This design was run with modified .lib files in place of the original ASAP7 PDK's. Gate delays, capacitances and power were changed (see the excerpt below), so these are not the results of the original ASAP7. The PDK's .lef, .gds and wire RC files are unchanged.

## src/rtl/seg7_scan_ctrl_if.sv

```systemverilog
// Display-side bundle for the seven-segment scan controller.
// The host drives the value/load side; the controller drives the scan side.
interface seg7_scan_ctrl_if #(
    parameter int NDIG = 4
);
    logic [4*NDIG-1:0] value;
    logic [NDIG-1:0]   dp;
    logic              load;
    logic              lzb;
    logic [3:0]        nibble;
    logic              dp_out;
    logic [NDIG-1:0]   dig_n;
    logic              busy;
    logic              frame;

    modport master (
        output value,
        output dp,
        output load,
        output lzb,
        input  nibble,
        input  dp_out,
        input  dig_n,
        input  busy,
        input  frame
    );

    modport slave (
        input  value,
        input  dp,
        input  load,
        input  lzb,
        output nibble,
        output dp_out,
        output dig_n,
        output busy,
        output frame
    );
endinterface

```

## src/rtl/seg7_scan_ctrl.sv

```systemverilog
// Multiplexed 7-segment scan controller: one shared decoder, double-buffered
// display value, per-slot blanking guard and optional leading-zero blanking.
module seg7_scan_ctrl #(
    parameter int NDIG  = 4,
    parameter int DIV   = 50000,
    parameter int GUARD = 500
) (
    input  logic             clk,
    input  logic             rst,
    seg7_scan_ctrl_if.slave  bus
);
    localparam int CW = $clog2(DIV);
    localparam int IW = $clog2(NDIG);

    logic [CW-1:0]     cnt;
    logic [IW-1:0]     idx;
    logic [4*NDIG-1:0] disp;
    logic [NDIG-1:0]   ddp;
    logic [4*NDIG-1:0] pv;
    logic [NDIG-1:0]   pdp;
    logic              pend;

    logic              slot_end;
    logic              last_dig;
    logic              frame_end;
    logic              guard_blank;
    logic              lz_blank;
    logic              blank;
    logic [NDIG-1:0]   zhi;
    logic [NDIG-1:0]   sel_n;

    assign slot_end  = (cnt == CW'(DIV - 1));
    assign last_dig  = (idx == IW'(NDIG - 1));
    assign frame_end = slot_end && last_dig;

    always_ff @(posedge clk) begin
        if (rst) begin
            cnt  <= '0;
            idx  <= '0;
            disp <= '0;
            ddp  <= '0;
            pv   <= '0;
            pdp  <= '0;
            pend <= 1'b0;
        end else begin
            if (slot_end) begin
                cnt <= '0;
                idx <= last_dig ? '0 : idx + 1'b1;
            end else begin
                cnt <= cnt + 1'b1;
            end

            if (frame_end && pend) begin
                disp <= pv;
                ddp  <= pdp;
            end

            // a load on the boundary commits the old value and stays pending
            if (bus.load) begin
                pv   <= bus.value;
                pdp  <= bus.dp;
                pend <= 1'b1;
            end else if (frame_end) begin
                pend <= 1'b0;
            end
        end
    end

    // zhi[k]: digits k..NDIG-1 of the displayed value are all zero
    always_comb begin
        logic run;
        run = 1'b1;
        zhi = '0;
        for (int k = NDIG - 1; k >= 0; k--) begin
            run    = run && (disp[4*k +: 4] == 4'h0);
            zhi[k] = run;
        end
    end

    assign guard_blank = (GUARD > 0) && (int'(cnt) < GUARD);
    assign lz_blank    = bus.lzb && (idx != '0) && zhi[idx];
    assign blank       = guard_blank || lz_blank;

    always_comb begin
        sel_n = '1;
        if (!blank) begin
            sel_n[idx] = 1'b0;
        end
    end

    assign bus.nibble = disp[4*idx +: 4];
    assign bus.dp_out = ddp[idx];
    assign bus.dig_n  = sel_n;
    assign bus.busy   = pend;
    assign bus.frame  = frame_end;
endmodule

```

## src/flat_wrapper.sv

```systemverilog
// flat-port wrapper written by rule: the top's interface ports become plain ports
module seg7_scan_ctrl_flat 
#(
    parameter int NDIG  = 4,
    parameter int DIV   = 50000,
    parameter int GUARD = 500
)
  (clk, rst, bus_value, bus_dp, bus_load, bus_lzb, bus_nibble, bus_dp_out, bus_dig_n, bus_busy, bus_frame);
  seg7_scan_ctrl_if #(.NDIG(NDIG)) bus_i ();
  input  logic clk;
  input  logic rst;
  input wire logic [$bits(bus_i.value)-1:0] bus_value;
  input wire logic [$bits(bus_i.dp)-1:0] bus_dp;
  input wire logic [$bits(bus_i.load)-1:0] bus_load;
  input wire logic [$bits(bus_i.lzb)-1:0] bus_lzb;
  output wire logic [$bits(bus_i.nibble)-1:0] bus_nibble;
  output wire logic [$bits(bus_i.dp_out)-1:0] bus_dp_out;
  output wire logic [$bits(bus_i.dig_n)-1:0] bus_dig_n;
  output wire logic [$bits(bus_i.busy)-1:0] bus_busy;
  output wire logic [$bits(bus_i.frame)-1:0] bus_frame;
  assign bus_i.value = bus_value;
  assign bus_i.dp = bus_dp;
  assign bus_i.load = bus_load;
  assign bus_i.lzb = bus_lzb;
  assign bus_nibble = bus_i.nibble;
  assign bus_dp_out = bus_i.dp_out;
  assign bus_dig_n = bus_i.dig_n;
  assign bus_busy = bus_i.busy;
  assign bus_frame = bus_i.frame;
  seg7_scan_ctrl #(.NDIG(NDIG), .DIV(DIV), .GUARD(GUARD)) u_core (.clk(clk), .rst(rst), .bus(bus_i));
endmodule
```

## config.mk

```make
export PLATFORM = asap7
export DESIGN_NAME = seg7_scan_ctrl_flat
export DESIGN_NICKNAME = d
export VERILOG_FILES = /design/src/rtl/seg7_scan_ctrl_if.sv /design/src/rtl/seg7_scan_ctrl.sv /design/src/flat_wrapper.sv
export SDC_FILE = /design/constraint.sdc
export NUM_CORES = 1
export LEC_CHECK = 0
export BUFFER_PORTS_ARGS = -buffer_cell BUFx2_ASAP7_75t_R
export CAP_MARGIN = 20
export CORE_ASPECT_RATIO = 0.9
export CORE_UTILIZATION = 30
export CORNER = TC
export CTS_CLUSTER_DIAMETER = 20
export DETAILED_ROUTE_END_ITERATION = 8
export RECOVER_POWER = 50
export SETUP_SLACK_MARGIN = 15.0
export SLEW_MARGIN = 20
export SYNTH_ARGS = -nofsm -noshare
export SYNTH_HDL_FRONTEND = slang
export SYNTH_SLANG_ARGS = --single-unit
export TC_NLDM_LIB_FILES = /design/modified/asap7sc7p5t_AO_RVT_TT_nldm_211120.lib /design/modified/asap7sc7p5t_INVBUF_RVT_TT_nldm_220122.lib /design/modified/asap7sc7p5t_OA_RVT_TT_nldm_211120.lib /design/modified/asap7sc7p5t_SIMPLE_RVT_TT_nldm_211120.lib /design/modified/asap7sc7p5t_SEQ_RVT_TT_nldm_220123.lib
```

## constraint.sdc

```tcl
# times in ps, capacitances in fF
create_clock -name clk -period 280 [get_ports clk]
set_clock_uncertainty 10 [all_clocks]
set_input_delay 14 -clock clk [delete_from_list [all_inputs] [get_ports clk]]
set_output_delay 14 -clock clk [all_outputs]
set_load 1 [all_outputs]
```

## asap7_excerpts/config.mk

```make
# Some lines of asap7/config.mk
# A value set with ?= is a default, which the design's own settings replace.
export DONT_USE_CELLS          = *x1p*_ASAP7* *xp*_ASAP7*
export DONT_USE_CELLS          += SDF* ICG*
export IO_PLACER_H             ?= M4
export IO_PLACER_V             ?= M5
export MIN_ROUTING_LAYER       ?= M2
export MIN_CLK_ROUTING_LAYER   ?= M4
export MAX_ROUTING_LAYER       ?= M7
```

## asap7_excerpts/tech.lef

```lef
# Some lines of asap7/lef/asap7_tech_1x_201209.lef
LAYER M1
  TYPE ROUTING ;
  DIRECTION VERTICAL ;
  PITCH 0.036 ;
  WIDTH 0.018 ;
END M1
LAYER M2
  TYPE ROUTING ;
  DIRECTION HORIZONTAL ;
  WIDTH 0.018 ;
  PITCH 0.045 0.036 ;
END M2
LAYER M3
  TYPE ROUTING ;
  DIRECTION VERTICAL ;
  PITCH 0.036 ;
  WIDTH 0.018 ;
END M3
LAYER M4
  TYPE ROUTING ;
  DIRECTION HORIZONTAL ;
  PITCH 0.048 ;
  WIDTH 0.024 ;
END M4
LAYER M5
  TYPE ROUTING ;
  DIRECTION VERTICAL ;
  PITCH 0.048 ;
  WIDTH 0.024 ;
END M5
LAYER M6
  TYPE ROUTING ;
  DIRECTION HORIZONTAL ;
  PITCH 0.064 ;
  WIDTH 0.032 ;
END M6
LAYER M7
  TYPE ROUTING ;
  DIRECTION VERTICAL ;
  PITCH 0.064 ;
  WIDTH 0.032 ;
  TYPE ROUTING ;
  DIRECTION VERTICAL ;
END M7
# Some lines of asap7/lef/asap7sc7p5t_28_R_1x_220121a.lef
SITE asap7sc7p5t
  CLASS CORE ;
  SIZE 0.054 BY 0.270 ;
END asap7sc7p5t
```

## asap7_excerpts/setRC.tcl

```tcl
# Some lines of asap7/setRC.tcl
# Resistance in kohm and capacitance in fF, per um of wire. Final timing uses extracted values instead.
set_layer_rc -layer M2 -resistance 4.62311E-02 -capacitance 1.84542E-01
set_layer_rc -layer M3 -resistance 3.63251E-02 -capacitance 1.53955E-01
set_layer_rc -layer M4 -resistance 2.03083E-02 -capacitance 1.89434E-01
set_layer_rc -layer M5 -resistance 1.93005E-02 -capacitance 1.71593E-01
set_layer_rc -layer M6 -resistance 1.18619E-02 -capacitance 1.76146E-01
set_layer_rc -layer M7 -resistance 1.25311E-02 -capacitance 1.47030E-01
set_wire_rc -signal -resistance 3.23151E-02 -capacitance 1.73323E-01
set_wire_rc -clock -resistance 5.13971E-02 -capacitance 1.44549E-01
```

## asap7_excerpts/modified/cells.lib

```liberty
/* Modified .lib (not the original ASAP7 values) */
/* An excerpt, not the whole library; the values are the modified ones that the flow read. Cells:
   for some kinds of gate, the type with the most total area after synthesis of the first run. Some
   cells of the worst setup path after layout of the first run are included. Delay tables are given
   for some arcs of that path, cut to the rows and columns near its slews and loads. Further tables
   are examples, with their first few index points only. All files have the units and conditions of
   the first. Other cells, attributes and tables are omitted. */
/* /design/modified/asap7sc7p5t_AO_RVT_TT_nldm_211120.lib (modified) */
library (asap7sc7p5t_AO_RVT_TT_nldm_211120) {
  delay_model : table_lookup;
  capacitive_load_unit (1,ff);
  leakage_power_unit : "1pW";
  time_unit : "1ps";
  voltage_unit : "1V";
  nom_voltage : 0.7;
  lu_table_template (delay_template_7x7_x1) {
    variable_1 : input_net_transition;
    variable_2 : total_output_net_capacitance;
  }
  power_lut_template (power_template_7x7_x1) {
    variable_1 : input_transition_time;
    variable_2 : total_output_net_capacitance;
  }
  cell (AOI211x1_ASAP7_75t_R) {
    area : 0.17496;
    leakage_power () {
      value : 42.2384;
    }
    pin (Y) {
      direction : output;
      function : "(!A1 * !B * !C) + (!A2 * !B * !C)";
      timing () {
        related_pin : "A1";
        timing_sense : negative_unate;
        timing_type : combinational;
        cell_rise (delay_template_7x7_x1) {
          index_1 ("5, 10");
          index_2 ("0.72, 1.44");
          values ( \
            "7.30681, 9.61477", \
            "8.02346, 10.3376" \
          );
        }
      }
      internal_power () {
        related_pin : "C";
        when : "(!A1 * !A2 * !B)";
        rise_power (power_template_7x7_x1) {
          index_1 ("5, 10");
          index_2 ("0.72, 1.44");
          values ( \
            "0.293884, 0.297742", \
            "0.286697, 0.290419" \
          );
        }
      }
    }
    pin (A1) {
      direction : input;
      capacitance : 1.2156;
    }
    pin (A2) {
      direction : input;
      capacitance : 1.33949;
    }
    pin (B) {
      direction : input;
      capacitance : 1.30339;
    }
    pin (C) {
      direction : input;
      capacitance : 1.427;
    }
  }
}
/* /design/modified/asap7sc7p5t_INVBUF_RVT_TT_nldm_220122.lib (modified) */
library (asap7sc7p5t_INVBUF_RVT_TT_nldm_211120) {
  lu_table_template (delay_template_7x7_x1) {
    variable_1 : input_net_transition;
    variable_2 : total_output_net_capacitance;
  }
  cell (BUFx2_ASAP7_75t_R) {
    area : 0.0729;
    leakage_power () {
      value : 79.1271;
    }
    pin (Y) {
      direction : output;
      function : "A";
      timing () {
        related_pin : "A";
        timing_sense : positive_unate;
        timing_type : combinational;
        cell_rise (delay_template_7x7_x1) {
          index_1 ("10, 20");
          index_2 ("1.44, 2.88");
          values ( \
            "16.855, 19.7787", \
            "19.7649, 22.7083" \
          );
        }
        cell_fall (delay_template_7x7_x1) {
          index_1 ("10, 20, 40");
          index_2 ("5.76, 11.52, 23.04, 46.08");
          values ( \
            "25.3544, 33.9685, 50.7623, 84.1286", \
            "28.4938, 37.1986, 53.9842, 87.4134", \
            "34.4481, 43.0968, 59.8077, 93.1536" \
          );
        }
      }
    }
    pin (A) {
      direction : input;
      capacitance : 0.534279;
    }
  }
  cell (INVx1_ASAP7_75t_R) {
    area : 0.04374;
    leakage_power () {
      value : 25.5794;
    }
    pin (Y) {
      direction : output;
      function : "!A";
      timing () {
        related_pin : "A";
        timing_sense : negative_unate;
        timing_type : combinational;
        cell_rise (delay_template_7x7_x1) {
          index_1 ("20, 40, 80");
          index_2 ("0.72, 1.44, 2.88");
          values ( \
            "9.62236, 12.6729, 17.5666", \
            "13.0226, 17.1798, 23.436", \
            "17.4996, 23.3423, 32.1548" \
          );
        }
      }
    }
    pin (A) {
      direction : input;
      capacitance : 0.737714;
    }
  }
}
/* /design/modified/asap7sc7p5t_OA_RVT_TT_nldm_211120.lib (modified) */
library (asap7sc7p5t_OA_RVT_TT_nldm_211120) {
  lu_table_template (delay_template_7x7_x1) {
    variable_1 : input_net_transition;
    variable_2 : total_output_net_capacitance;
  }
  power_lut_template (power_template_7x7_x1) {
    variable_1 : input_transition_time;
    variable_2 : total_output_net_capacitance;
  }
  cell (OA211x2_ASAP7_75t_R) {
    area : 0.11664;
    leakage_power () {
      value : 114.081;
    }
    pin (Y) {
      direction : output;
      function : "(A1 * B * C) + (A2 * B * C)";
      timing () {
        related_pin : "A1";
        timing_sense : positive_unate;
        timing_type : combinational;
        cell_rise (delay_template_7x7_x1) {
          index_1 ("5, 10");
          index_2 ("1.44, 2.88");
          values ( \
            "23.9653, 27.7792", \
            "25.2488, 29.0676" \
          );
        }
      }
      internal_power () {
        related_pin : "C";
        when : "(!A1 * A2 * B)";
        rise_power (power_template_7x7_x1) {
          index_1 ("5, 10");
          index_2 ("1.44, 2.88, 5.76");
          values ( \
            "0.209819, 0.216711, 0.225516", \
            "0.207621, 0.214668, 0.224079" \
          );
        }
      }
    }
    pin (A1) {
      direction : input;
      capacitance : 0.47833;
    }
    pin (A2) {
      direction : input;
      capacitance : 0.50657;
    }
    pin (B) {
      direction : input;
      capacitance : 0.385936;
    }
    pin (C) {
      direction : input;
      capacitance : 0.396365;
    }
  }
}
/* /design/modified/asap7sc7p5t_SIMPLE_RVT_TT_nldm_211120.lib (modified) */
library (asap7sc7p5t_SIMPLE_RVT_TT_nldm_211120) {
  lu_table_template (delay_template_7x7_x1) {
    variable_1 : input_net_transition;
    variable_2 : total_output_net_capacitance;
  }
  cell (AND4x1_ASAP7_75t_R) {
    area : 0.10206;
    leakage_power () {
      value : 43.3001;
    }
    pin (Y) {
      direction : output;
      function : "(A * B * C * D)";
    }
    pin (A) {
      direction : input;
      capacitance : 0.624351;
    }
    pin (B) {
      direction : input;
      capacitance : 0.580147;
    }
    pin (C) {
      direction : input;
      capacitance : 0.576769;
    }
    pin (D) {
      direction : input;
      capacitance : 0.596168;
    }
  }
  cell (AND5x1_ASAP7_75t_R) {
    area : 0.11664;
    pin (Y) {
      direction : output;
      function : "(A * B * C * D * E)";
      timing () {
        related_pin : "B";
        timing_sense : positive_unate;
        timing_type : combinational;
        cell_rise (delay_template_7x7_x1) {
          index_1 ("5, 10, 20, 40");
          index_2 ("5.76, 11.52, 23.04");
          values ( \
            "53.7656, 75.8833, 118.819", \
            "54.8098, 76.9257, 119.846", \
            "56.9235, 79.0442, 121.989", \
            "61.0935, 83.2273, 126.166" \
          );
        }
      }
    }
    pin (A) {
      direction : input;
      capacitance : 0.541227;
    }
    pin (B) {
      direction : input;
      capacitance : 0.491045;
    }
    pin (C) {
      direction : input;
      capacitance : 0.490071;
    }
    pin (D) {
      direction : input;
      capacitance : 0.491582;
    }
    pin (E) {
      direction : input;
      capacitance : 0.530275;
    }
  }
  cell (NAND2x1_ASAP7_75t_R) {
    area : 0.08748;
    leakage_power () {
      value : 66.6019;
    }
    pin (Y) {
      direction : output;
      function : "(!A) + (!B)";
      timing () {
        related_pin : "A";
        timing_sense : negative_unate;
        timing_type : combinational;
        cell_rise (delay_template_7x7_x1) {
          index_1 ("5, 10, 20");
          index_2 ("0.72, 1.44");
          values ( \
            "6.22626, 8.00478", \
            "7.2555, 9.0924", \
            "9.45042, 11.2527" \
          );
        }
      }
    }
    pin (A) {
      direction : input;
      capacitance : 1.17832;
    }
    pin (B) {
      direction : input;
      capacitance : 1.17849;
    }
  }
  cell (NOR2x1_ASAP7_75t_R) {
    area : 0.08748;
    leakage_power () {
      value : 60.7265;
    }
    pin (Y) {
      direction : output;
      function : "(!A * !B)";
      timing () {
        related_pin : "A";
        timing_sense : negative_unate;
        timing_type : combinational;
        cell_rise (delay_template_7x7_x1) {
          index_1 ("5, 10");
          index_2 ("0.72, 1.44, 2.88");
          values ( \
            "8.16661, 10.6354, 15.4988", \
            "9.48967, 11.9779, 16.8667" \
          );
        }
      }
    }
    pin (A) {
      direction : input;
      capacitance : 1.37186;
    }
    pin (B) {
      direction : input;
      capacitance : 1.39354;
    }
  }
  cell (OR4x1_ASAP7_75t_R) {
    area : 0.10206;
    leakage_power () {
      value : 44.4134;
    }
    pin (Y) {
      direction : output;
      function : "(A) + (B) + (C) + (D)";
      timing () {
        related_pin : "B";
        timing_sense : positive_unate;
        timing_type : combinational;
        cell_fall (delay_template_7x7_x1) {
          index_1 ("40, 80");
          index_2 ("1.44, 2.88, 5.76");
          values ( \
            "25.4271, 29.0763, 35.1445", \
            "29.5139, 33.2693, 39.5074" \
          );
        }
      }
    }
    pin (A) {
      direction : input;
      capacitance : 0.751181;
    }
    pin (B) {
      direction : input;
      capacitance : 0.695337;
    }
    pin (C) {
      direction : input;
      capacitance : 0.690199;
    }
    pin (D) {
      direction : input;
      capacitance : 0.714712;
    }
  }
  cell (XNOR2x2_ASAP7_75t_R) {
    area : 0.16038;
    leakage_power () {
      value : 186.864;
    }
    pin (Y) {
      direction : output;
      function : "(A * B) + (!A * !B)";
      timing () {
        related_pin : "A";
        timing_sense : positive_unate;
        timing_type : combinational;
        when : "B";
        cell_rise (delay_template_7x7_x1) {
          index_1 ("5, 10, 20");
          index_2 ("1.44, 2.88, 5.76");
          values ( \
            "15.8643, 18.5416, 23.1395", \
            "16.7008, 19.3777, 23.9765", \
            "18.3294, 20.9975, 25.5792" \
          );
        }
      }
    }
    pin (A) {
      direction : input;
      capacitance : 1.44926;
    }
    pin (B) {
      direction : input;
      capacitance : 1.40112;
    }
  }
}
/* /design/modified/asap7sc7p5t_SEQ_RVT_TT_nldm_220123.lib (modified) */
library (asap7sc7p5t_SEQ_RVT_TT_nldm_220123) {
  lu_table_template (delay_template_7x7) {
    variable_1 : input_net_transition;
    variable_2 : total_output_net_capacitance;
  }
  power_lut_template (passive_power_template_7x1) {
    variable_1 : input_transition_time;
  }
  cell (DFFHQNx1_ASAP7_75t_R) {
    area : 0.2916;
    leakage_power () {
      value : 206.763;
    }
    pin (QN) {
      direction : output;
      function : "IQN";
      timing () {
        related_pin : "CLK";
        timing_sense : non_unate;
        timing_type : rising_edge;
        cell_fall (delay_template_7x7) {
          index_1 ("20, 40");
          index_2 ("2.88, 5.76, 11.52");
          values ( \
            "39.6517, 47.3581, 60.151", \
            "43.1409, 50.8487, 63.6511" \
          );
        }
      }
    }
    pin (CLK) {
      direction : input;
      capacitance : 0.659883;
      internal_power () {
        when : "(!D * !QN)";
        fall_power (passive_power_template_7x1) {
          index_1 ("5, 10");
          values ( \
            "1.18784, 1.18074" \
          );
        }
      }
    }
    pin (D) {
      direction : input;
      capacitance : 0.776763;
    }
    ff (IQN,IQNN) {
      clocked_on : "CLK";
      next_state : "!D";
    }
  }
}
```

The following results are with the modified .lib, not the original.
# ---- After elaboration in Yosys (flattened, before gate mapping)
# Index checks and enable logic that the tools add are counted.
dict set report word_totals {
  wordCells 42
  n_memories 0
  output_inout_bits 11
  latchBits 0
  mem_bits_rw 0
  input_bits 24
  reg_bits 59
  romBits 0
}
dict set report classes {
  add_sub_neg 2
  eq_ne 2
  bitwise 1
  multipliers 0
  div 0
  n_shift 1
  n_mux 10
  n_lt_le_gt_ge 3
  n_reduce_logical 16
}
# cell count
set ops {}
lappend ops {{$add A16 B1 Y16 const B} 1}
lappend ops {{$eq A16 B16 Y1 const B} 1}
lappend ops {{$logic_not A4 Y1} 4}
lappend ops {{$lt A16 B9 Y1 const B} 1}
lappend ops {{$shiftx A16 B5 Y4} 1}
lappend ops {{$logic_and A1 B1 Y1} 8}
lappend ops {{$mux W1} 5}
lappend ops {{$bmux W1 S2} 2}
lappend ops {{$mux W4} 1}
lappend ops {{$not A4 Y4} 1}
lappend ops {{$reduce_bool A2 Y1} 2}
lappend ops {{$lt A2 B3 Y1 const B} 1}
lappend ops {{$add A2 B1 Y2 const B} 1}
lappend ops {{$demux W1 S2} 1}
lappend ops {{$eq A2 B2 Y1 const B} 1}
lappend ops {{$ge A2 B1 Y1 const B} 1}
lappend ops {{$mux W2} 1}
lappend ops {{$reduce_or A2 Y1} 1}
lappend ops {{$logic_or A1 B1 Y1} 1}

# ---- Depth between registers and ports, before layout
# Gate-level depths: netlist of the first run.
dict set report depth {
  ltp_word 9
  depth_mapped 6
  mapped_depth_nobuf 4
}

# ---- Least setup slack after synthesis of the first run
# OpenSTA, ideal clock, no wires.
dict set report synth_timing {
  kind {register -> register}
  startpoint {reg u_core.cnt[12]}
  endpoint {reg u_core.ddp[0]}
  slack_ps 86.3
  path_buffers 1
  arrival_time_ps 179.1
  setup_time_ps 4.6
  path_stages_with_launch 6
  t_required_ps 265.4
  path_cell_list {DFFHQNx1 AND4x2 AND3x4 BUFx3 AND4x1 AOI211x1}
}
dict set report synth_via {
  elab_chain_len 3
}
# item line_no
set synth_rtl {}
lappend synth_rtl {{start: declaration} seg7_scan_ctrl.sv:15} ;# logic [CW-1:0] cnt;
lappend synth_rtl {{start signal: assignment} seg7_scan_ctrl.sv:50} ;# cnt <= cnt + 1'b1;
lappend synth_rtl {{$eq A16 B16 Y1} seg7_scan_ctrl.sv:32} ;# assign slot_end = (cnt == CW'(DIV - 1));
lappend synth_rtl {{$logic_and A1 B1 Y1} seg7_scan_ctrl.sv:34} ;# assign frame_end = slot_end && last_dig;
lappend synth_rtl {{$logic_and A1 B1 Y1} seg7_scan_ctrl.sv:53} ;# if (frame_end && pend) begin
lappend synth_rtl {{end signal: assignment} seg7_scan_ctrl.sv:55} ;# ddp <= pdp;
lappend synth_rtl {{end: declaration} seg7_scan_ctrl.sv:18} ;# logic [NDIG-1:0] ddp;
# No other way between the ends.
# A chain may end at the register's enable or synchronous reset.

# ---- Worst setup path after layout of the first run
dict set report layout_timing {
  startpoint {reg u_core.cnt[0]}
  endpoint {out bus_frame}
}
dict set report layout_via {
  elab_chain_len 2
}
# item line_no
set layout_rtl {}
lappend layout_rtl {{$eq A16 B16 Y1} seg7_scan_ctrl.sv:32}
lappend layout_rtl {{$logic_and A1 B1 Y1} seg7_scan_ctrl.sv:34}
lappend layout_rtl {{end: declaration} flat_wrapper.sv:20} ;# output wire logic [$bits(bus_i.frame)-1:0] bus_frame;
# No other way between the ends.

# ---- Use of the excerpt's cells after synthesis of the first run
# cell count total_area_um2
set synth_cells_by_type {}
lappend synth_cells_by_type {DFFHQNx1 59 17.204}
lappend synth_cells_by_type {AOI211x1 20 3.499}
lappend synth_cells_by_type {OA211x2 25 2.916}
lappend synth_cells_by_type {NAND2x1 32 2.799}
lappend synth_cells_by_type {AND4x1 24 2.449}
lappend synth_cells_by_type {BUFx2 16 1.166}
lappend synth_cells_by_type {OR4x1 9 0.919}
lappend synth_cells_by_type {INVx1 17 0.744}
lappend synth_cells_by_type {AND5x1 4 0.467}
lappend synth_cells_by_type {NOR2x1 5 0.437}
lappend synth_cells_by_type {XNOR2x2 2 0.321}
lappend synth_cells_by_type {{types not in the excerpt (21)} 84 8.996}
lappend synth_cells_by_type {{all cells} 297 41.918}

# ---- Cell delays on the worst setup path of the routed design of the first run
# Extracted parasitics: loads include the wires, and delays are computed at the effective capacitance, not at the whole load.
dict set report layout_path_start {
  kind {register -> output}
  launch_clk_at_ps 56.0
}
# cell arc edge_in_out wire_delay_in_ps input_slew_ps fanout output_load_fF arc_delay_ps out_arrival_ps
set layout_path_arcs {}
lappend layout_path_arcs {DFFHQNx1 {CLK -> QN} {rise -> fall} 0.0 22.4 6 7.31 50.9 106.9}
lappend layout_path_arcs {OR4x1 {B -> Y} {fall -> fall} 0.6 40.9 2 1.50 25.6 133.1}
lappend layout_path_arcs {BUFx2 {A -> Y} {fall -> fall} 0.1 11.0 12 11.58 32.8 166.1}
lappend layout_path_arcs {INVx1 {A -> Y} {fall -> rise} 0.6 42.0 1 0.53 12.1 178.8}
lappend layout_path_arcs {AND5x1 {B -> Y} {rise -> rise} 0.0 13.1 1 1.12 37.6 216.4}
lappend layout_path_arcs {BUFx2 {A -> Y} {rise -> rise} 0.2 18.6 1 1.27 19.0 235.6}
dict set report layout_path_end {
  arrival_time_ps 235.7
  t_required_ps 256.0
  slack_ps 20.3
}

The following results are with the modified .lib, not the original.
==> results of run 1 <==
[worst paths after layout]
kind	from	endpoint
max	u_core.cnt[0]	bus_frame
min	rst	u_core.disp[11]
max reg2reg	u_core.idx[1]	u_core.ddp[3]
min reg2reg	u_core.ddp[2]	u_core.ddp[2]
[power groups by stage]
| stage | registers, mW | clock network [mW] | logic (mW) |
|---|---|---|---|
| floorplan | 0.555 | 0 | 0.0339 |
| global placement | 0.558 | 0 | 0.0381 |
| detailed placement | 0.558 | 0 | 0.0384 |
| CTS | 0.537 | 0.241 | 0.0531 |
| global route | 0.537 | 0.249 | 0.0554 |
| finish | 0.537 | 0.239 | 0.0531 |
[worst max-delay path: stages (launching register included)]
cell	delay [ps]
DFFHQNx1	51
OR4x1	26
BUFx2	33
INVx1	12
AND5x1	38
BUFx2	19
[synthesized netlist by cell type (all sizes together), types with 2 or more instances]
master  number
AOI211      20
OA211       25
OA21         3
AND2         6
OR5          2
DFFHQN      59
AND5         5
OAI21        8
AO21        10
INV         17
NAND3        2
NOR2         5
NOR3         2
BUF         28
OR4          9
NAND2       32
AND4        25
AND3        16
OR3         10
XNOR2        2
OR2          8
[registers in the layout, summed over array words and instances, names as in the netlist]
signal / flops
u_core.bus.busy: 1
u_core.cnt: 16
u_core.ddp: 4
u_core.disp: 16
u_core.idx: 2
u_core.pdp: 4
u_core.pv: 16
[area by class of cell]
cell class                 instances  share of cell area (%)
sequential                        59                    34.4
tap                               82                    4.78
multi-input combinational        193                    43.3
clock inverter                     6                   0.932
inverter                          17                    1.54
timing repair buffer              88                    13.0
clock buffer                      10                    2.07
[what timing repair did]
item | in CTS | in global routing
hold buffers | 43 | 0
setup buffers | 2 | 2
pin swaps | 1 | 0
endpoints found under the hold margin | 21 | 0
setup endpoints to repair | 3 | 6
gates resized for setup | 1 | 1
[per-layer routing]
| metal | track usage (%) | wire length (um) | vias up |
|---|---|---|---|
| M4 | 1.80 | 44 | 37 |
| M5 | 2.59 | 42 | 0 |
| M1 | - | - | 1225 |
| M7 | 0 | 0 | - |
| M6 | 0 | 0 | 0 |
| M2 | 12.2 | 336 | 1610 |
| M3 | 9.50 | 366 | 111 |
[logic make-up (layout without fill, tap and decap cells)]
family | Yosys count | count (layout) | share of synthesized area, %
AO/OA/AOI/OAI | 68 | 68 | 21.2
buffers and inverters | 45 | 121 | 7.27
AND/OR/NAND/NOR | 122 | 122 | 29.3
XOR/XNOR | 3 | 3 | 1.15
flip-flops | 59 | 59 | 41.0
[per-stage QoR]
stage	hold slack [ps]	instance area, um^2
3_5_place_dp	26.1	45.1
2_1_floorplan	8.45	41.9
4_1_cts	1.85	49.9
3_3_place_gp	25.8	45.1
5_1_grt	1.80	50.1
6_report	1.88	50.1
==> metrics.md, run 1 <==
| Metric | Value |
|---|---|
| Setup ws final | `20.3 ps` |
| Htree depth | `3` |
| CTS tree | `done` |
| Register Area | `17.2 um^2` |
| Final wirelength | `790 um` |
| Most frequent cells in the layout | `BUFx2, DFFHQNx1, NAND2x1, OA211x2, AND4x1` |
| Top_reg_cell synth | `DFFHQNx1` |
| Die area | `191 um^2` |
| Total power | `0.829 mW` |
| Sw power | `0.146 mW` |
| DR DRC count | `0` |
| Share of power burned in the clock network | `28.9%` |
| Sequential share of power | `64.7%` |
| ANT cells | `0` |
| Mapped Area | `41.9 um^2` |
| DR pass1 iterations | `3` |
| Yosys warns | `1` |
| Post-DRT Antenna Nets | `0` |
| Clock-pin transition on the worst setup and hold timing paths | `23 ps` |
| First-pass GRT wire length | `1310 um` |
| Mapped Nets | `321` |
| Area of the multi-input gates | `21.7 um^2` |
| Synth cell types | `32` |
| Fmax | `3850 MHz` |
| Area leader, netlist | `DFFHQNx1` |
| Post-detail-place hpwl | `579 um` |
| Tot GR Track Use | `5.27%` |
| Synth top area share | `41.0%` |
| Top post-synthesis cells by area | `DFFHQNx1, AOI211x1, OA211x2, NAND2x1, AND4x1` |
| Final Net Count | `392` |
| CP Capture Type | `output port` |
| Synth-to-Final Area Change | `19.4%` |
| Die Y | `13.2 um` |
| Placed Instances | `392` |
| Comb pwr share | `6.4%` |
| Via count | `2983` |
| Setup_tns | `0 ps` |
| Critical Path Fanout Max | `12` |
| Largest net degree at the start of global routing | `39` |
| Setup slack, reg-to-reg | `48 ps` |
| Initial core utilization | `30.5%` |
| Max-Cap Viols | `0` |
| Layout Utilization | `36.4%` |
| Clock Latency Late Sink | `56 ps` |
| Critical Path RT | `256 ps` |
| Sw Ratio | `17.6%` |
| Chip width | `14.5 um` |
| Worst IR drop on VDD | `4.05 mV` |
| Clock buffer count from CTS | `9` |
| Worst reg2reg path depth | `5` |
| RSZ-0062 raised after global routing | `no` |
| Startpoint types | `register` |
| GRT overflow | `0` |
| WL/cell | `1.74 um` |
| Ys async rst share | `0%` |
| Final Max Slew Viols | `0` |
| Pre-CTS setup slack | `53.3 ps` |
| Final min period | `260 ps` |
| Crit share post-route | `92.8%` |
| Clk sinks | `59` |
| Leakage power | `29.4 nW` |
| Post-Layout Cell Count | `455` |
| Pint | `0.683 mW` |
| CTS Buffer Depth | `2` |
| Synthesized area per cell | `0.141 um^2` |
| Via density | `6.56` |
| Seq/Total Area, Yosys | `41.0%` |
| Worst hold path class | `input pin to register` |
| PD cells | `16600 mW/mm^2` |
| Hold depth | `3` |
| Share of cells above drive strength 1 | `43.2%` |
| Core area | `137 um^2` |
| Number of fill cells | `652` |
| Relative slew slack | `49.8%` |
| Worst EP arrival | `236 ps` |
| Hold Violations, Final | `0` |
| Mapped Cells | `297` |
| Outcome | `finished, final reports clean` |
| DR iter-0 viols | `75` |
| Finish-stage setup viols | `0` |
| Slew @ Worst Pin | `161 ps` |
| Root buffer cell | `BUFx4` |
| I/O Buffers | `34` |
| WS Path Type | `register to output port` |
| Cell row count | `41` |
| Number of synthesized register bits | `59` |
| # IOs | `35` |
| Number of global-route vias before repair | `2861` |
| Commonest non-fill, non-tap cell in the layout | `BUFx2` |
| Routability Congestion | `0.548` |
No activity file was read; power rests on OpenSTA's default activity.
==> run 2: changes to the inputs <==
--- a/config.mk
+++ b/config.mk
@@ -12,6 +12,7 @@
 export CORNER = TC
 export CTS_CLUSTER_DIAMETER = 20
 export DETAILED_ROUTE_END_ITERATION = 8
+export GPL_TIMING_DRIVEN = 0
 export RECOVER_POWER = 50
 export SETUP_SLACK_MARGIN = 15.0
 export SLEW_MARGIN = 20
The following results are with the modified .lib, not the original.
==> run 2 against run 1 <==
  * Setup slack is essentially flat
  * Register-to-register slack gained 5 ps
  * First-iteration DRC count shrank 31%
  * Via count is essentially flat
  * Combinational power grew 12%
  * Critical path type unchanged
==> metrics.md, run 2 (synthesized netlist as in run 1, its figures left out) <==
| Metric | Value |
|---|---|
| Via count | `2984 (+0.034%)` |
| Clock Latency Late Sink | `55 ps (about the same)` |
| Hold depth | `5 (+2)` |
| Initial core utilization | `30.5% (unchanged)` |
| Root buffer cell | `BUFx4` |
| RSZ-0062 raised after global routing | `no` |
| Post-detail-place hpwl | `611 um (+5.4%)` |
| GR Util M4 | `1.93% (+0.12 points)` |
| Core area | `137 um^2 (unchanged)` |
| Clock buffer count from CTS | `9 (unchanged)` |
| Relative slew slack | `79.0% (+29 points)` |
| PD cells | `16300 mW/mm^2 (-1.9%)` |
| Critical Path Max Stage Delay | `37 ps (-14 ps)` |
| Layer with the highest usage | `M2` |
| CTS Buffer Depth | `2 (unchanged)` |
| Number of fill cells | `665 (+2.0%)` |
| Setup ws final | `20.3 ps (-0.0199 ps)` |
| DR pass1 iterations | `4 (+1)` |
| Die area | `191 um^2 (unchanged)` |
| Setup_tns | `0 ps (unchanged)` |
| Worst reg2reg path depth | `6 (+1)` |
| DR iter-0 viols | `52 (-31%)` |
| Placed Instances | `412 (+5.1%)` |
| Critical Path Fanout Max | `10 (-2)` |
| Biggest regs | `u_core.cnt x16, u_core.disp x16, u_core.pv x16` |
| Via density | `6.26 (-4.6%)` |
| Synth-to-Final Area Change | `23.9%` |
| Critical Path RT | `256 ps (about the same)` |
| Share of cells above drive strength 1 | `46.1% (+2.9 points)` |
| Number of global-route vias before repair | `2923 (+2.2%)` |
| Outcome | `finished, final reports clean` |
| I/O Buffers | `33 (-2.9%)` |
| Worst EP arrival | `236 ps (about the same)` |
| Htree depth | `3 (unchanged)` |
| Crit share post-route | `92.8% (about the same)` |
| Critical Path, Cell by Cell | `BUFx2 > OR4x1 > BUFx6f > INVx1 > AND5x1 > BUFx2` |
| Die Y | `13.2 um (unchanged)` |
| Post-Layout Cell Count | `477 (+4.8%)` |
| Commonest non-fill, non-tap cell in the layout | `BUFx2` |
| First-pass GRT wire length | `1310 um (+0.38%)` |
| Crit-path most repeated cell | `BUFx2` |
| Chip width | `14.5 um (unchanged)` |
| Finish-stage setup viols | `0 (unchanged)` |
| Hold Violations, Final | `0 (unchanged)` |
| Post-DRT Antenna Nets | `0 (unchanged)` |
| WL/cell | `1.69 um (-2.8%)` |
| Leakage power | `31.2 nW (+6.4%)` |
| GRT overflow | `0 (unchanged)` |
| WS Path Type | `register to output port` |
| Placed cell area | `46.7 um^2 (+3.6%)` |
| Clk sinks | `59 (unchanged)` |
| CP max-delay cell | `AND5x1` |
| # IOs | `35 (unchanged)` |
| Clock-pin transition on the worst setup and hold timing paths | `22 ps (about the same)` |
| ANT cells | `0 (unchanged)` |
| DR DRC count | `0 (unchanged)` |
| Fin area | `51.9 um^2 (+3.7%)` |
| Final min period | `260 ps (+0.0199 ps)` |
| Final wirelength | `805 um (+1.9%)` |
| M3 GRT Util | `10.8% (+1.3 points)` |
| Worst IR drop on VDD | `4.19 mV (+3.3%)` |
| Slew @ Worst Pin | `67.3 ps (-93.4 ps)` |
| CTS tree | `done` |
| Tot GR Track Use | `5.34% (+0.067 points)` |
| M2 global-route usage | `11.2% (-0.98 points)` |
| Pre-CTS setup slack | `71.8 ps (+18.5 ps)` |
| Startpoint types | `register` |
| CP Capture Type | `output port` |
| Cell row count | `41 (unchanged)` |
| Worst hold path class | `input pin to register` |
| Largest net degree at the start of global routing | `11 (-72%)` |
| Max-Cap Viols | `0 (unchanged)` |
| Fmax | `3850 MHz (about the same)` |
| Most frequent cells in the layout | `BUFx2, DFFHQNx1, NAND2x1, OA211x2, AND4x1` |
| Routability Congestion | `0.551 (+0.47%)` |
| Final Max Slew Viols | `0 (unchanged)` |
| Final Net Count | `414 (+5.6%)` |
[run 2: cell types whose count changed in the layout (fill, tap and decap cells not counted)]
| cell | before | now |
|---|---|---|
| BUFx3 | 8 | 13 |
| INVx3 | 3 | 2 |
| INVx1 | 15 | 16 |
| INVx4 | 1 | 2 |
| BUFx5 | 1 | 2 |
| BUFx6f | 0 | 1 |
| BUFx4f | 0 | 1 |
| INVx2 | 3 | 1 |
| BUFx2 | 80 | 95 |
[run 2: timing repair]
item,CTS,global route
pin swaps,1,0
hold endpoints to repair,22,0
cloned,0,0
hold buffers,45,0
gates resized for setup,1,4
setup buffers,2,2
setup endpoints to repair,1,5
[run 2: cell type report]
class	count	area, um^2	area share [%]
Sequential cell	59	17.2	33.1
Tap cell	82	2.39	4.61
Clock inverter	5	0.423	0.814
Clock buffer	11	1.15	2.22
Inverter	17	0.758	1.46
Multi-Input combinational cell	193	21.7	41.7
Timing Repair Buffer	82	6.02	11.6
Buffer	28	2.30	4.44
[run 2: power by group]
group	internal, mW	total [mW]	switching, mW	leakage [nW]
combinational	0.0387	0.0597	0.0210	18.4
clock	0.131	0.250	0.119	1.04
sequential	0.529	0.534	0.00560	11.8
[run 2: metrics by stage]
step	hold slack, ps	utilization [%]	power (mW)
after floorplan	8.45	-	0.589
after global placement	26.1	34.0	0.600
after detailed placement	26.3	34.0	0.601
after CTS	4.99	37.6	0.848
after global routing	5.41	37.8	0.858
final	6.53	37.8	0.844
[run 2: final timing paths]
| path | startpoint | slack [ps] | to |
|---|---|---|---|
| max | u_core.cnt[0] | 20 | bus_frame |
| min | rst | 7 | u_core.bus.busy |
| max reg2reg | u_core.cnt[0] | 53 | u_core.cnt[12] |
| min reg2reg | u_core.ddp[2] | 26 | u_core.ddp[2] |
[run 2: layer usage]
metal	vias up	wire, um
M6	0	0
M4	34	43
M2	1567	321
M5	0	37
M1	1269	-
M3	114	402
M7	-	0
[run 2: worst max-delay path, delay by kind of cell, from the launching register on]
| family | cells | cell delay, ps |
|---|---|---|
| flops | 1 | 31 |
| buf+inv | 4 | 78 |
| simple gates | 2 | 69 |
==> run 3: changes to the inputs <==
--- a/config.mk
+++ b/config.mk
@@ -10,9 +10,10 @@
 export CORE_ASPECT_RATIO = 0.9
 export CORE_UTILIZATION = 30
 export CORNER = TC
-export CTS_CLUSTER_DIAMETER = 20
+export CTS_CLUSTER_DIAMETER = 30
 export DETAILED_ROUTE_END_ITERATION = 8
 export GPL_TIMING_DRIVEN = 0
+export HOLD_SLACK_MARGIN = 12.0
 export RECOVER_POWER = 50
 export SETUP_SLACK_MARGIN = 15.0
 export SLEW_MARGIN = 20
The following results are with the modified .lib, not the original.
==> run 3 against run 2 <==
  * Global-route usage rose by 0.17 points
  * Setup slack improved by 2.0 ps
  * Core utilization rose by 1.2 points
  * Die area did not move
  * Non-clock buffer count rose by 23
  * Largest power group unchanged
  * Clock power barely moved
  * First-iteration DRC count rose by 50%
  * Via count rose by 4.3%
  * Clock-buffer cell count did not move
  * Cell area rose by 3.2%
==> metrics.md, run 3 (synthesized netlist as in run 1, its figures left out) <==
| Metric | Value |
|---|---|
| # IOs | `35 (unchanged)` |
| M2 Routed Length | `329 um (+2.5%)` |
| Htree depth | `3 (unchanged)` |
| WS Path Type | `register to output port` |
| Hold slack | `23.1 ps (+16.6 ps)` |
| CTS Buffer Depth | `2 (unchanged)` |
| Setup ws final | `22.2 ps (+1.95 ps)` |
| Share of cells above drive strength 1 | `49.0% (+3.0 points)` |
| Root buffer cell | `BUFx4` |
| Slew @ Worst Pin | `67.5 ps (+0.206 ps)` |
| Sw power | `0.148 mW (+1.5%)` |
| Pint | `0.706 mW (+1.1%)` |
| Post-Layout Cell Count | `500 (+4.8%)` |
| Area of the multi-input gates | `21.7 um^2 (unchanged)` |
| Fin area | `53.6 um^2 (+3.2%)` |
| Pre-CTS setup slack | `71.8 ps (unchanged)` |
| Chip width | `14.5 um (unchanged)` |
| Die area | `191 um^2 (unchanged)` |
| Number of global-route vias before repair | `3096 (+5.9%)` |
| Routability Congestion | `0.551 (unchanged)` |
| Final Max Slew Viols | `0 (unchanged)` |
| Hold Violations, Final | `0 (unchanged)` |
| Post-DRT Antenna Nets | `0 (unchanged)` |
| GRT overflow | `0 (unchanged)` |
| Outcome | `finished, final reports clean` |
| Top Metal Used | `M5` |
| DR iter-0 viols | `78 (+50%)` |
| Number of fill cells | `663 (-0.30%)` |
| M3 Wirelength | `418 um (+4.0%)` |
| Worst EP arrival | `234 ps (-2 ps)` |
| Core area | `137 um^2 (unchanged)` |
| Biggest regs | `u_core.cnt x16, u_core.disp x16, u_core.pv x16` |
| Placed cell area | `46.7 um^2 (unchanged)` |
| M4 WL | `43 um (unchanged)` |
| Tot GR Track Use | `5.51% (+0.17 points)` |
| Total power | `0.854 mW (+1.2%)` |
| Sw Ratio | `17.3% (+0.045 points)` |
| Clock buffer count from CTS | `9 (unchanged)` |
| WL/cell | `1.66 um (-1.8%)` |
| Comb pwr share | `8.1% (+1.0 points)` |
| Layout Utilization | `39.0% (+1.2 points)` |
| Setup_tns | `0 ps (unchanged)` |
| Share of power burned in the clock network | `29.3% (-0.3 points)` |
| Via count | `3112 (+4.3%)` |
| Worst IR drop on VDD | `4.25 mV (+1.6%)` |
| Largest net degree at the start of global routing | `11 (unchanged)` |
| Most frequent cells in the layout | `BUFx2, DFFHQNx1, NAND2x1, OA211x2, AND4x1` |
| Max-Cap Viols | `0 (unchanged)` |
| Placed Instances | `412 (unchanged)` |
| First-pass GRT wire length | `1360 um (+4.0%)` |
| Startpoint types | `register` |
| Synth-to-Final Area Change | `27.9%` |
| Crit share post-route | `92.1% (-0.70 points)` |
| Via density | `6.22 (-0.51%)` |
| Relative slew slack | `78.9% (about the same)` |
| Final min period | `258 ps (-1.95 ps)` |
| Worst hold path class | `input pin to register` |
| I/O Buffers | `33 (unchanged)` |
| Cell row count | `41 (unchanged)` |
| Finish-stage setup viols | `0 (unchanged)` |
| RSZ-0062 raised after global routing | `no` |
| DR pass1 iterations | `2 (-2)` |
| Initial core utilization | `30.5% (unchanged)` |
| Worst reg2reg path depth | `6 (unchanged)` |
| Commonest non-fill, non-tap cell in the layout | `BUFx2` |
| Critical Path Fanout Max | `10 (unchanged)` |
| ANT cells | `0 (unchanged)` |
| Sequential share of power | `62.6% (-0.7 points)` |
| Final Net Count | `437 (+5.6%)` |
| PD cells | `15900 mW/mm^2 (-2.0%)` |
| Fmax | `3880 MHz (+0.76%)` |
| Post-detail-place hpwl | `611 um (unchanged)` |
| CP Capture Type | `output port` |
| Final wirelength | `829 um (+3.0%)` |
| Clk sinks | `59 (unchanged)` |
| Register Area | `17.2 um^2 (unchanged)` |
| DR DRC count | `0 (unchanged)` |
| Die Y | `13.2 um (unchanged)` |
| CTS tree | `done` |
| Critical Path RT | `256 ps (about the same)` |
| Hold depth | `5 (unchanged)` |
| Clock Latency Late Sink | `55 ps (about the same)` |
| Leakage power | `32.4 nW (+3.7%)` |
| Clock-pin transition on the worst setup and hold timing paths | `22 ps (about the same)` |
run 3: cell types whose count changed in the layout (fill, tap and decap cells not counted), sizes merged:
cell and delta:
BUF +23
run 3: routing by layer:
| metal | global-route usage, % | up-vias |
|---|---|---|
| M7 | 0 | - |
| M3 | 11.3 | 118 |
| M6 | 0 | 0 |
| M2 | 11.4 | 1645 |
| M1 | - | 1315 |
| M4 | 1.93 | 34 |
| M5 | 2.25 | 0 |
run 3: what timing repair did:
| action | 4_1_cts | 5_1_grt |
|---|---|---|
| hold buffers | 68 | 0 |
| resized for setup | 1 | 4 |
| setup endpoints to repair | 1 | 5 |
| pin swaps | 1 | 0 |
| hold endpoints to repair | 42 | 0 |
| setup buffers | 2 | 2 |
run 3: path summary, 6_finish.rpt:
| kind | start | end | slack [ps] |
|---|---|---|---|
| worst max-delay path | u_core.cnt[2] | bus_frame | 22 |
| worst min-delay path | bus_dp[2] | u_core.pdp[2] | 23 |
| worst max register to register | u_core.cnt[2] | u_core.cnt[12] | 55 |
| worst min register to register | u_core.ddp[2] | u_core.ddp[2] | 26 |
run 3: cell type report:
class	instances	share of cell area, %
Clock inverter	5	0.789
Sequential cell	59	32.1
Timing Repair Buffer	105	14.4
Multi-Input combinational cell	193	40.4
Tap cell	82	4.46
Clock buffer	11	2.15
Buffer	28	4.30
Inverter	17	1.41
run 3: power groups by stage:
stage	Combinational, mW	Sequential, mW	Clock [mW]
after floorplan	0.0339	0.555	0
final	0.0694	0.534	0.250
after CTS	0.0699	0.535	0.253
after global routing	0.0722	0.535	0.262
after global placement	0.0449	0.556	0
after detailed placement	0.0451	0.556	0
run 3: worst max-delay path, cell delays in order (launching register included):
cell and delay, ps:
DFFHQNx1 31, BUFx2 25, OR4x1 32, BUFx6f 24, INVx1 8, AND5x1 37, BUFx2 19
